$ cat src/rtl/addsub_pkg.sv
// Shared constants and helpers for the pipelined adder/subtractor.
package addsub_pkg;

  // Operation select on the m input.
  localparam logic MODE_ADD = 1'b0;
  localparam logic MODE_SUB = 1'b1;

  // Bit positions of the status flags inside the packed flag register.
  localparam int FLAG_C = 0;
  localparam int FLAG_V = 1;
  localparam int FLAG_Z = 2;
  localparam int FLAG_N = 3;

  // One pipeline stage per CHUNK-bit slice of the carry chain.
  function automatic int calc_stages(input int width, input int chunk);
    return width / chunk;
  endfunction

endpackage

$ cat src/rtl/addsub_slice.sv
// Combinational CHUNK-bit ripple-carry slice.
// cmsb is the carry into the slice MSB, needed for signed overflow detection.
module addsub_slice #(
  parameter int CHUNK = 2
) (
  input  logic [CHUNK-1:0] x,
  input  logic [CHUNK-1:0] y,
  input  logic             cin,
  output logic [CHUNK-1:0] sum,
  output logic             cout,
  output logic             cmsb
);

  logic [CHUNK:0] cc;

  // Ripple the carry through the slice one bit at a time.
  always_comb begin
    cc    = '0;
    sum   = '0;
    cc[0] = cin;
    for (int i = 0; i < CHUNK; i++) begin
      sum[i]   = x[i] ^ y[i] ^ cc[i];
      cc[i+1]  = (x[i] & y[i]) | (cc[i] & (x[i] ^ y[i]));
    end
  end

  assign cout = cc[CHUNK];
  assign cmsb = cc[CHUNK-1];

endmodule

$ cat src/rtl/addsub_pipe.sv
// Pipelined two's-complement adder/subtractor with valid/ready handshake.
// Each stage resolves one CHUNK-bit slice of the carry chain; the last stage
// is the output register and also holds the registered status flags.
module addsub_pipe
  import addsub_pkg::*;
#(
  parameter int WIDTH = 8,
  parameter int CHUNK = 2
) (
  input  logic             clk,
  input  logic             rst,
  input  logic             in_valid,
  output logic             in_ready,
  input  logic [WIDTH-1:0] a,
  input  logic [WIDTH-1:0] b,
  input  logic             m,
  output logic             out_valid,
  input  logic             out_ready,
  output logic [WIDTH-1:0] s,
  output logic             c,
  output logic             v,
  output logic             z,
  output logic             n
);

  localparam int STAGES = calc_stages(WIDTH, CHUNK);
  localparam int L      = STAGES - 1;

  // Reject geometries the slicing cannot express.
  if ((WIDTH % CHUNK) != 0 || WIDTH < 2) begin : g_bad_params
    $error("addsub_pipe: WIDTH must be >= 2 and a multiple of CHUNK");
  end

  logic                          advance;
  logic                          sub;
  logic [STAGES-1:0]             vld_in;
  logic [STAGES-1:0]             vld_q;
  logic [STAGES-1:0][WIDTH-1:0]  x_d, x_q;
  logic [STAGES-1:0][WIDTH-1:0]  y_d, y_q;
  logic [STAGES-1:0]             cy_d, cy_q;
  logic [STAGES-1:0]             cm_d;
  logic [3:0]                    flg_d, flg_q;

  // Global enable: the whole pipe moves unless the head result is blocked.
  assign advance  = !vld_q[L] || out_ready;
  assign in_ready = advance;
  assign sub      = (m == MODE_SUB);

  // x carries resolved sum bits below the current slice and operand A above;
  // y carries the (possibly inverted) operand B; cy is the inter-slice carry.
  for (genvar k = 0; k < STAGES; k++) begin : g_stage
    logic [WIDTH-1:0] xp, yp, xn;
    logic             cin;
    logic [CHUNK-1:0] sum;
    logic             cout, cmsb;

    if (k == 0) begin : g_first
      assign xp        = a;
      assign yp        = b ^ {WIDTH{sub}};
      assign cin       = sub;
      assign vld_in[k] = in_valid;
    end else begin : g_next
      assign xp        = x_q[k-1];
      assign yp        = y_q[k-1];
      assign cin       = cy_q[k-1];
      assign vld_in[k] = vld_q[k-1];
    end

    addsub_slice #(.CHUNK(CHUNK)) u_slice (
      .x    (xp[k*CHUNK +: CHUNK]),
      .y    (yp[k*CHUNK +: CHUNK]),
      .cin  (cin),
      .sum  (sum),
      .cout (cout),
      .cmsb (cmsb)
    );

    // Splice this slice's sum bits into the pass-through vector.
    always_comb begin
      xn                     = xp;
      xn[k*CHUNK +: CHUNK]   = sum;
    end

    assign x_d[k]  = xn;
    assign y_d[k]  = yp;
    assign cy_d[k] = cout;
    assign cm_d[k] = cmsb;
  end

  // Flags are derived from the final slice before being registered with s.
  always_comb begin
    flg_d         = '0;
    flg_d[FLAG_C] = cy_d[L];
    flg_d[FLAG_V] = cm_d[L] ^ cy_d[L];
    flg_d[FLAG_Z] = (x_d[L] == '0);
    flg_d[FLAG_N] = x_d[L][WIDTH-1];
  end

  // Pipeline registers: valid bits shift on advance; data loads only with valid,
  // so s and the flags hold while bubbles pass through.
  always_ff @(posedge clk or posedge rst) begin
    if (rst) begin
      vld_q <= '0;
      x_q   <= '0;
      y_q   <= '0;
      cy_q  <= '0;
      flg_q <= '0;
    end else if (advance) begin
      vld_q <= vld_in;
      for (int k = 0; k < STAGES; k++) begin
        if (vld_in[k]) begin
          x_q[k]  <= x_d[k];
          y_q[k]  <= y_d[k];
          cy_q[k] <= cy_d[k];
        end
      end
      if (vld_in[L]) begin
        flg_q <= flg_d;
      end
    end
  end

  assign out_valid = vld_q[L];
  assign s         = x_q[L];
  assign c         = flg_q[FLAG_C];
  assign v         = flg_q[FLAG_V];
  assign z         = flg_q[FLAG_Z];
  assign n         = flg_q[FLAG_N];

  // Consumed operand bits and the final-stage carry register have no reader.
  logic unused_sink;
  assign unused_sink = ^{y_q, cy_q, cm_d};

endmodule

$ cat config.mk
export PLATFORM = ihp-sg13g2
export DESIGN_NAME = addsub_pipe
export DESIGN_NICKNAME = d
export VERILOG_FILES = /design/src/rtl/addsub_pkg.sv /design/src/rtl/addsub_slice.sv /design/src/rtl/addsub_pipe.sv
export SDC_FILE = /design/constraint.sdc
export NUM_CORES = 1
export LEC_CHECK = 0
export BUFFER_PORTS_ARGS = -buffer_cell sg13g2_buf_4
export CELL_PAD_IN_SITES_DETAIL_PLACEMENT = 0
export CELL_PAD_IN_SITES_GLOBAL_PLACEMENT = 1
export CORE_MARGIN = 24
export CORE_UTILIZATION = 47
export CTS_CLUSTER_SIZE = 6
export DETAILED_ROUTE_END_ITERATION = 8
export PLACE_DENSITY = 0.9
export SLEW_MARGIN = 20
export SYNTH_ARGS = -nofsm -noshare
export SYNTH_HDL_FRONTEND = slang
export SYNTH_SLANG_ARGS = --single-unit
$ cat constraint.sdc
create_clock -name clk -period 2.1 [get_ports clk]
set_clock_uncertainty 0.15 [all_clocks]
set_input_delay 0.42 -clock clk [delete_from_list [all_inputs] [get_ports clk]]
set_output_delay 0.42 -clock clk [all_outputs]
set_load 0.01 [all_outputs]
==> results of run 1 <==
==> layer usage <==
metal | GRT usage, % | share of wire [%]
Metal3 | 7.06 | 49
Metal4 | 0 | 0.29
Metal5 | 0 | 0
Metal2 | 9.61 | 51
==> layout make-up <==
cell class / instances / share of cell area (%)
Clock buffer: 9 / 2.60
Clock inverter: 2 / 0.217
Inverter: 6 / 0.650
Multi-Input combinational cell: 133 / 31.5
Sequential cell: 54 / 52.6
Timing Repair Buffer: 52 / 12.4
==> registers in the layout, summed over array words and instances, names as in the netlist <==
| signal | cells |
|---|---|
| flg_q | 3 |
| g_stage.xp | 24 |
| vld_q | 4 |
| cy_q | 3 |
| s | 8 |
| g_stage.yp | 12 |
==> layout by cell type (no fill, tap or decap), types with 3 or more instances in the layout <==
cell	instances
nor2_1	7
buf_4	43
inv_1	8
xor2_1	6
a21oi_1	7
nand2_2	4
nand2_1	23
o21ai_1	27
and2_1	3
dfrbpq_1	54
mux2_1	32
xnor2_1	16
buf_1	18
==> power by group <==
part,switching [mW],internal (mW),total (mW)
sequential,0.190,1.98,2.17
combinational,0.353,0.519,0.872
clock,0.201,0.161,0.362
==> cells by family after synthesis <==
kind of cell / count (synthesis)
muxes: 32
buffers and inverters: 14
AOI/OAI and AO/OA: 35
xor gates and xnor gates: 22
DFF: 54
and+or+nand+nor: 44
==> worst min path at each step <==
stage	from	endpoint	slack (ps)	cells after the start
after floorplan	g_stage[2].xp[2]	g_stage[2].xp[2]	110	2
after global placement	g_stage[1].xp[0]	g_stage[1].xp[0]	120	2
after detailed placement	flg_q[1]	flg_q[1]	130	2
after CTS	flg_q[1]	flg_q[1]	140	2
after global routing	s[6]	s[6]	150	2
final	g_stage[2].xp[2]	g_stage[2].xp[2]	140	2
==> worst max-delay path: cells and delay by family <==
family                 cells  cell delay (ps)
buffers and inverters      4              470
and+or+nand+nor            1              100
==> results.py, run 1 <==
metrics = {
    "logic_synthesis": {
        "synth.most_common_cell": "dfrbpq_1",
        "ys_ff_latch": 54,
        "synth_top_area_share_pct": 60.4,
        "yosysSeqAreaShare_pct": 60.4,
        "synthXorXnorAreaFrac_pct": 7.29,
        "synth_nets": 222,
        "yosys.area.top_type": "dfrbpq_1",
        "synth-simple-area-share_pct": 8.25,
        "synth_comb_area_leader": "multiplexers",
        "yosys-mux-area-fraction_pct": 13.3,
        "synth_commonest_cells": "dfrbpq_1, mux2_1, o21ai_1",
        "ys_types": 23,
        "synth_compound_area_share_pct": 7.38,
        "synthFlopType": "dfrbpq_1",
        "ys_warn_count": 1,
        "synthTopCellsByArea": "dfrbpq_1, mux2_1, o21ai_1",
        "avgSynthCellArea_um2": 21.8,
        "synthCells": 201,
        "syn_area_um2": 4380,
    },
    "clock_tree": {
        "cts_buffers": 9,
        "cts_sinks": 54,
        "root_buffer": "buf_4",
        "hold_buffers": 0,
        "cts-htree-levels": 3,
        "clockBufferDepth": 2,
        "insertion_delay_ps": 230,
        "path_clk_slew_ps": 50,
        "cts_setup_buffers": 0,
        "cts_tree": "built",
        "ctsResizeCount": 0,
    },
    "setup_path": {
        "required_ps": 1530,
        "rr_endpoint": "flg_q[2]",
        "critPathMaxFanout": 7,
        "reg2reg_depth": 5,
        "crit_start": "out_ready",
        "crit_end": "in_ready",
        "critPathKind": "input port to primary output",
        "critPathCaptureType": "primary output",
        "critPathMaxStageDelay_ps": 160,
        "crit_arrival_ps": 1000,
        "crit_path_top_delay_cell": "buf_1",
        "crit_chain": "buf_4 > nand2b_2 > buf_1 > buf_1 > buf_4",
        "r2r_start": "vld_q[3]",
        "cp-start-kind": "input port",
        "reg2reg_slack_ps": 940,
    },
    "floorplan": {
        "start_util_pct": 50.0,
        "io_pins": 35,
        "die_x_um": 145,
        "die_h_um": 145,
        "num_rows": 24,
        "nWellTaps": 0,
        "dieArea_um2": 20900,
        "core_um2": 8750,
    },
    "routing": {
        "wl_metal3_um": 2900,
        "drt_iter0_drc": 54,
        "firstDrtPassIters": 4,
        "routedLengthmetal2_um": 3000,
        "wl_um": 5910,
        "wl_metal4_um": 17,
        "drtAntennaViolNets": 0,
        "drc": 0,
        "vias": 1443,
        "vias_per_cell": 5.64,
        "wl_per_cell_um": 23.1,
    },
    "placement": {
        "dpl_worst_slack_ps": 528,
        "gp_congestion": 0.502,
        "place_area_um2": 4890,
        "port_buffers": 34,
        "post-dp-hpwl_um": 4740,
        "place_inst": 245,
    },
    "timing": {
        "drv_fanout": 0,
        "holdWs_ps": 138,
        "maxSlewHeadroom_pct": 90.8,
        "post-route-period-util_pct": 74.8,
        "fin_ws_ps": 530,
        "rsz0062_at_grt": "false",
        "max_freq_ghz": 0.637,
        "hold_violations": 0,
        "finalCriticalPeriod_ps": 1570,
        "worst_pin_slew_ps": 231,
        "drv_slew": 0,
        "setup_viol": 0,
        "tns_ps": 0,
    },
    "grt": {
        "grt_pass1_wl_um": 9860,
        "grt.overflow.total": 0,
        "antenna_found_initial": 0,
        "grt_max_degree": 9,
        "grt_pass1_vias": 1632,
        "grt_usage_pct": 4.10,
    },
    "finish": {
        "final_util_pct": 57.4,
        "stdcell_area_um2": 5030,
        "syn_to_final_growth_pct": 14.8,
        "seq_area_um2": 2650,
        "drive_gt1_share_pct": 18.8,
        "nets": 277,
        "finalNonFillerCells": 256,
        "diodes": 0,
        "nFillCells": 461,
        "multi_input_area_um2": 1580,
    },
    "power": {
        "p_leak_nw": 264,
        "pwr_density_cell_nw_per_um2": 678,
        "ir_drop_mv": 3.63,
        "total_power_mw": 3.41,
    },
    "run_status": {
        "outcome": "finished, final reports clean",
    },
    "worst_hold_path": {
        "worstHoldPathType": "flip-flop to flip-flop",
    },
    "run": {
        "drv_cap": 0,
    },
}
Note: power is estimated with default switching activity, not from simulation.
==> run 2: changes to the inputs <==
Settings changed: ABC_AREA from default to 1, CORE_UTILIZATION 47 to 46.
Clock period 2.1 ns to 1.6 ns, I/O delays scaled along.
==> results.py, run 2 <==
metrics = {
    "routing": {
        "drt_iter0_drc": 59,
        "vias": 1531,
        "firstDrtPassIters": 4,
        "routedLengthmetal2_um": 3160,
        "drc": 0,
        "wl_metal4_um": 68,
        "drtAntennaViolNets": 0,
        "routed.top_layer": "Metal4",
        "wl_per_cell_um": 20.2,
        "wl_metal3_um": 2710,
        "wl_um": 5930,
        "vias_per_cell": 5.23,
    },
    "placement": {
        "gp_congestion": 0.496,
        "post-dp-hpwl_um": 4850,
        "dpl_worst_slack_ps": 259,
        "port_buffers": 34,
    },
    "logic_synthesis": {
        "synth_compound_area_share_pct": 8.70,
        "synthCells": 236,
        "synthXorXnorAreaFrac_pct": 4.29,
        "synth.most_common_cell": "dfrbpq_1",
        "synthFlopType": "dfrbpq_1",
        "synth_commonest_cells": "dfrbpq_1, nand2_1, o21ai_1",
        "ys_warn_count": 1,
        "yosys.area.top_type": "dfrbpq_1",
        "avgSynthCellArea_um2": 18.6,
        "yosysSeqAreaShare_pct": 60.1,
        "synth_top_area_share_pct": 60.1,
        "synth_comb_area_leader": "simple AND/OR/NAND/NOR gates",
        "yosys-mux-area-fraction_pct": 7.01,
        "synth-simple-area-share_pct": 13.9,
        "ys_types": 24,
        "syn_area_um2": 4400,
        "ys_ff_latch": 54,
        "synthTopCellsByArea": "dfrbpq_1, nand2_1, mux2_1",
        "synth_nets": 257,
    },
    "power": {
        "p_leak_nw": 285,
        "total_power_mw": 4.39,
        "pwr_density_cell_nw_per_um2": 858,
        "ir_drop_mv": 6.29,
    },
    "clock_tree": {
        "hold_buffers": 0,
        "cts_buffers": 9,
        "cts_tree": "built",
        "cts_sinks": 54,
        "ctsResizeCount": 0,
        "path_clk_slew_ps": 50,
        "insertion_delay_ps": 230,
        "cts_setup_buffers": 0,
        "root_buffer": "buf_4",
        "clockBufferDepth": 2,
        "cts-htree-levels": 3,
    },
    "floorplan": {
        "dieArea_um2": 21300,
        "core_um2": 9210,
        "die_x_um": 146,
        "nWellTaps": 0,
        "io_pins": 35,
        "start_util_pct": 47.8,
        "die_h_um": 146,
        "num_rows": 25,
    },
    "timing": {
        "drv_slew": 0,
        "tns_ps": 0,
        "worst_pin_slew_ps": 210,
        "fin_ws_ps": 412,
        "finalCriticalPeriod_ps": 1190,
        "setup_viol": 0,
        "drv_fanout": 0,
        "hold_violations": 0,
        "rsz0062_at_grt": "false",
        "maxSlewHeadroom_pct": 91.6,
        "max_freq_ghz": 0.842,
        "post-route-period-util_pct": 74.3,
    },
    "setup_path": {
        "critPathMaxFanout": 8,
        "cp_num_buf_inv": 1,
        "cp-start-kind": "flip-flop",
        "crit_path_top_delay_cell": "dfrbpq_1",
        "critPathKind": "flip-flop to primary output",
        "crit_family": "flip-flops",
        "critPathCaptureType": "primary output",
        "crit_chain": "nand2b_2 > buf_4",
        "crit_arrival_ps": 720,
        "critPathMaxStageDelay_ps": 200,
        "required_ps": 1130,
    },
    "finish": {
        "final_util_pct": 55.6,
        "syn_to_final_growth_pct": 16.4,
        "nets": 314,
        "diodes": 0,
        "layout.cells.most_common": "dfrbpq_1",
        "largest_register_ffs": 24,
        "mostFrequentLayoutCells": "dfrbpq_1, nand2_1, buf_4",
        "drive_gt1_share_pct": 20.8,
    },
    "grt": {
        "grt_pass1_vias": 1691,
        "grt_pass1_wl_um": 9820,
        "antenna_found_initial": 0,
        "grt_usage_pct": 4.09,
        "grt_max_degree": 9,
        "grt.overflow.total": 0,
    },
    "run_status": {
        "outcome": "finished, final reports clean",
    },
    "worst_hold_path": {
        "worstHoldPathType": "input port to flip-flop",
    },
    "run": {
        "drv_cap": 0,
    },
}
-- run 2: changes by cell type after synthesis, sizes merged, moves of 2 or more --
| cell | delta |
|---|---|
| and2 | -3 |
| nand3 | +4 |
| nor2 | +5 |
| nand2 | +29 |
| xor2 | -4 |
| mux2 | -15 |
| a21oi | +3 |
| inv | +19 |
| o21ai | +2 |
| xnor2 | -5 |
-- run 2: tightest hold or removal path: cells and delay by family --
kind | cells | cell delay (ps)
buffers and inverters | 1 | 60
AO/OA/AOI/OAI | 1 | 30
AND/OR/NAND/NOR | 1 | 60
-- run 2: logic make-up (layout without fill, tap and decap cells) --
kind of cell	after synthesis	after routing
AND/OR/NAND/NOR	78	78
flip-flops	54	54
AO/OA/AOI/OAI	41	41
buffers and inverters	33	90
multiplexers	17	17
XOR/XNOR	13	13
-- run 2: layout make-up --
type,count,area (µm²)
repair buffers,54,695
fillers,511,4090
multi-input cells,149,1490
flip-flops and latches,54,2650
clock buffers,9,131
clock inverters,2,10.9
inverters,25,149
-- run 2: worst paths after layout --
path	startpoint	to	slack, ps	cells past startpoint
hold reg to reg	g_stage[2].xp[3]	g_stage[2].xp[3]	140	2
hold / removal	a[7]	g_stage[1].xp[7]	120	3
max in group asynchronous	rst	s[5]	730	4
setup / recovery	vld_q[3]	in_ready	410	2
min in group asynchronous	rst	g_stage[1].yp[6]	210	2
setup reg to reg	vld_q[3]	g_stage[1].xp[3]	490	4
-- run 2: stage by stage --
step                      cell area, µm²  instances  hold WS (ps)
after detailed placement            4980        282           132
after global routing                5120        293           104
after floorplan                     4400        236           117
after CTS                           5120        293           108
after global placement              4980        282           128
final                               5120        293           117
-- run 2: report_power, final --
| part | internal (mW) | switching [mW] |
|---|---|---|
| registers | 2.58 | 0.193 |
| logic | 0.599 | 0.542 |
| clock network | 0.211 | 0.265 |
| total | 3.39 | 1.00 |
-- run 2: metal layers --
metal   global-route usage (%)  vias to the layer above
Metal3                    6.80                       13
Metal4                       0                        0
Metal2                    9.88                      604
Metal5                       0                        -
Metal1                       -                      914
==> run 3: changes to the inputs <==
Settings changed: CORE_UTILIZATION 46 to 42, PLACE_DENSITY 0.9 to 0.87.
Clock period 1.6 ns to 1.05 ns, I/O delays scaled along.
==> results.py, run 3 (synthesized netlist as in run 2, its figures left out) <==
metrics = {
    "placement": {
        "place_inst": 288,
        "gp_congestion": 0.481,
        "port_buffers": 34,
        "dpl_worst_slack_ps": -102,
        "post-dp-hpwl_um": 5000,
    },
    "timing": {
        "max_freq_ghz": 0.917,
        "maxSlewHeadroom_pct": 93.8,
        "finalCriticalPeriod_ps": 1090,
        "setup_viol": 6,
        "holdWs_ps": 19.5,
        "drv_fanout": 0,
        "rsz0062_at_grt": "true",
        "worst_pin_slew_ps": 157,
        "drv_slew": 0,
        "fin_ws_ps": -40.5,
        "post-route-period-util_pct": 104,
        "hold_violations": 0,
    },
    "setup_path": {
        "worst_path_most_repeated_cell": "nand2_2",
        "crit_family": "simple AND/OR/NAND/NOR gates",
        "crit_path_top_delay_cell": "dfrbpq_2",
        "critPathCaptureType": "flip-flop",
        "cp-start-kind": "flip-flop",
        "required_ps": 1020,
        "cp_num_buf_inv": 2,
        "critPathMaxStageDelay_ps": 190,
        "crit_arrival_ps": 1060,
        "critPathKind": "flip-flop to flip-flop",
        "critPathMaxFanout": 5,
        "crit_chain": "nand2b_2 > buf_8 > buf_1 > nand2_2 > nor2_2 > nand2_2 > nor2_2 > nand2_2 > nand2_1",
    },
    "finish": {
        "layout.cells.most_common": "dfrbpq_1",
        "nets": 336,
        "diodes": 0,
        "nFillCells": 566,
        "finalNonFillerCells": 315,
        "seq_area_um2": 2650,
        "largest_register_ffs": 24,
        "multi_input_area_um2": 1540,
        "syn_to_final_growth_pct": 28.2,
        "mostFrequentLayoutCells": "dfrbpq_1, buf_4, nand2_1",
        "drive_gt1_share_pct": 30.2,
    },
    "run": {
        "drv_cap": 0,
    },
    "floorplan": {
        "die_h_um": 150,
        "io_pins": 35,
        "start_util_pct": 43.8,
        "die_x_um": 150,
        "core_um2": 10000,
        "dieArea_um2": 22600,
        "num_rows": 26,
        "nWellTaps": 0,
    },
    "grt": {
        "grt_max_degree": 9,
        "grt_pass1_vias": 1722,
        "grt_pass1_wl_um": 9960,
        "grt_use_metal3_pct": 6.70,
        "grt_util_metal4_pct": 0,
        "antenna_found_initial": 0,
        "grt.overflow.total": 0,
        "grt_usage_pct": 4.02,
        "top_usage_layer": "Metal2",
        "metal2_usage_pct": 9.70,
    },
    "clock_tree": {
        "cts_tree": "built",
        "root_buffer": "buf_4",
        "cts_buffers": 9,
        "path_clk_slew_ps": 50,
        "insertion_delay_ps": 230,
        "cts_sinks": 54,
        "cts-htree-levels": 3,
        "clockBufferDepth": 2,
    },
    "power": {
        "combPwrFrac_pct": 30.5,
        "pwr_density_cell_nw_per_um2": 1270,
        "ir_drop_mv": 11.5,
        "total_power_mw": 7.16,
        "p_sw_share_pct": 23.6,
        "p_clk_share_pct": 10.1,
        "power_frac_seq_pct": 59.4,
        "intPower_mw": 5.47,
        "p_leak_nw": 314,
        "switching_power_mw": 1.69,
    },
    "routing": {
        "vias_per_cell": 5.29,
        "drt_iter0_drc": 87,
        "vias": 1666,
        "routedLengthmetal2_um": 3500,
        "drc": 0,
        "firstDrtPassIters": 4,
        "wl_um": 6500,
        "wl_metal3_um": 2940,
        "wl_per_cell_um": 20.6,
        "drtAntennaViolNets": 0,
        "wl_metal4_um": 67,
    },
    "worst_hold_path": {
        "worstHoldPathType": "input port to flip-flop",
    },
    "run_status": {
        "outcome": "finished with violations",
        "failed_checks": "setup timing",
    },
}
==> run 3: worst paths after layout <==
kind	from	endpoint	slack [ps]	cells past startpoint
worst max-delay path	vld_q[3]	flg_q[2]	-40	9
worst min-delay path	a[6]	g_stage[1].xp[6]	20	2
worst max register to register	vld_q[3]	flg_q[2]	-40	9
worst min register to register	g_stage[1].xp[0]	g_stage[1].xp[0]	140	2
max in group asynchronous	rst	g_stage[3].xp[3]	390	4
min in group asynchronous	rst	g_stage[2].xp[7]	110	2
==> run 3: area by class of cell <==
| class | instances | area share [%] |
|---|---|---|
| sequential | 54 | 46.9 |
| clock inverter | 2 | 0.193 |
| clock buffer | 9 | 2.32 |
| inverter | 25 | 3.25 |
| timing repair buffer | 76 | 20.1 |
| multi-input combinational | 149 | 27.3 |
==> run 3: metrics by stage <==
step	setup TNS (ps)	utilization (%)	instance area [µm²]
2_1_floorplan	0	-	4400
3_3_place_gp	-1080	51.0	5120
3_5_place_dp	-2120	51.0	5120
4_1_cts	-33.1	53.0	5330
5_1_grt	-1080	56.2	5640
6_report	-86.9	56.2	5640
==> run 3: timing repair <==
item	CTS	global route
hold endpoints to repair	1	4
gates resized for setup	3	36
setup buffers	4	8
pin swaps	1	7
hold buffers	1	4
setup endpoints to repair	1	22
==> run 3: power groups by stage <==
stage,registers [mW],logic [mW],clock network (mW)
after floorplan,4.22,1.23,0
after global placement,4.26,1.82,0
after detailed placement,4.29,1.86,0
after CTS,4.25,1.92,0.755
after global routing,4.33,2.42,0.828
final,4.25,2.18,0.726
==> run 3: per-layer routing <==
| layer | up-vias | share of wire [%] |
|---|---|---|
| Metal5 | - | 0 |
| Metal4 | 0 | 1.0 |
| Metal3 | 12 | 45 |
| Metal2 | 692 | 54 |
| Metal1 | 962 | - |
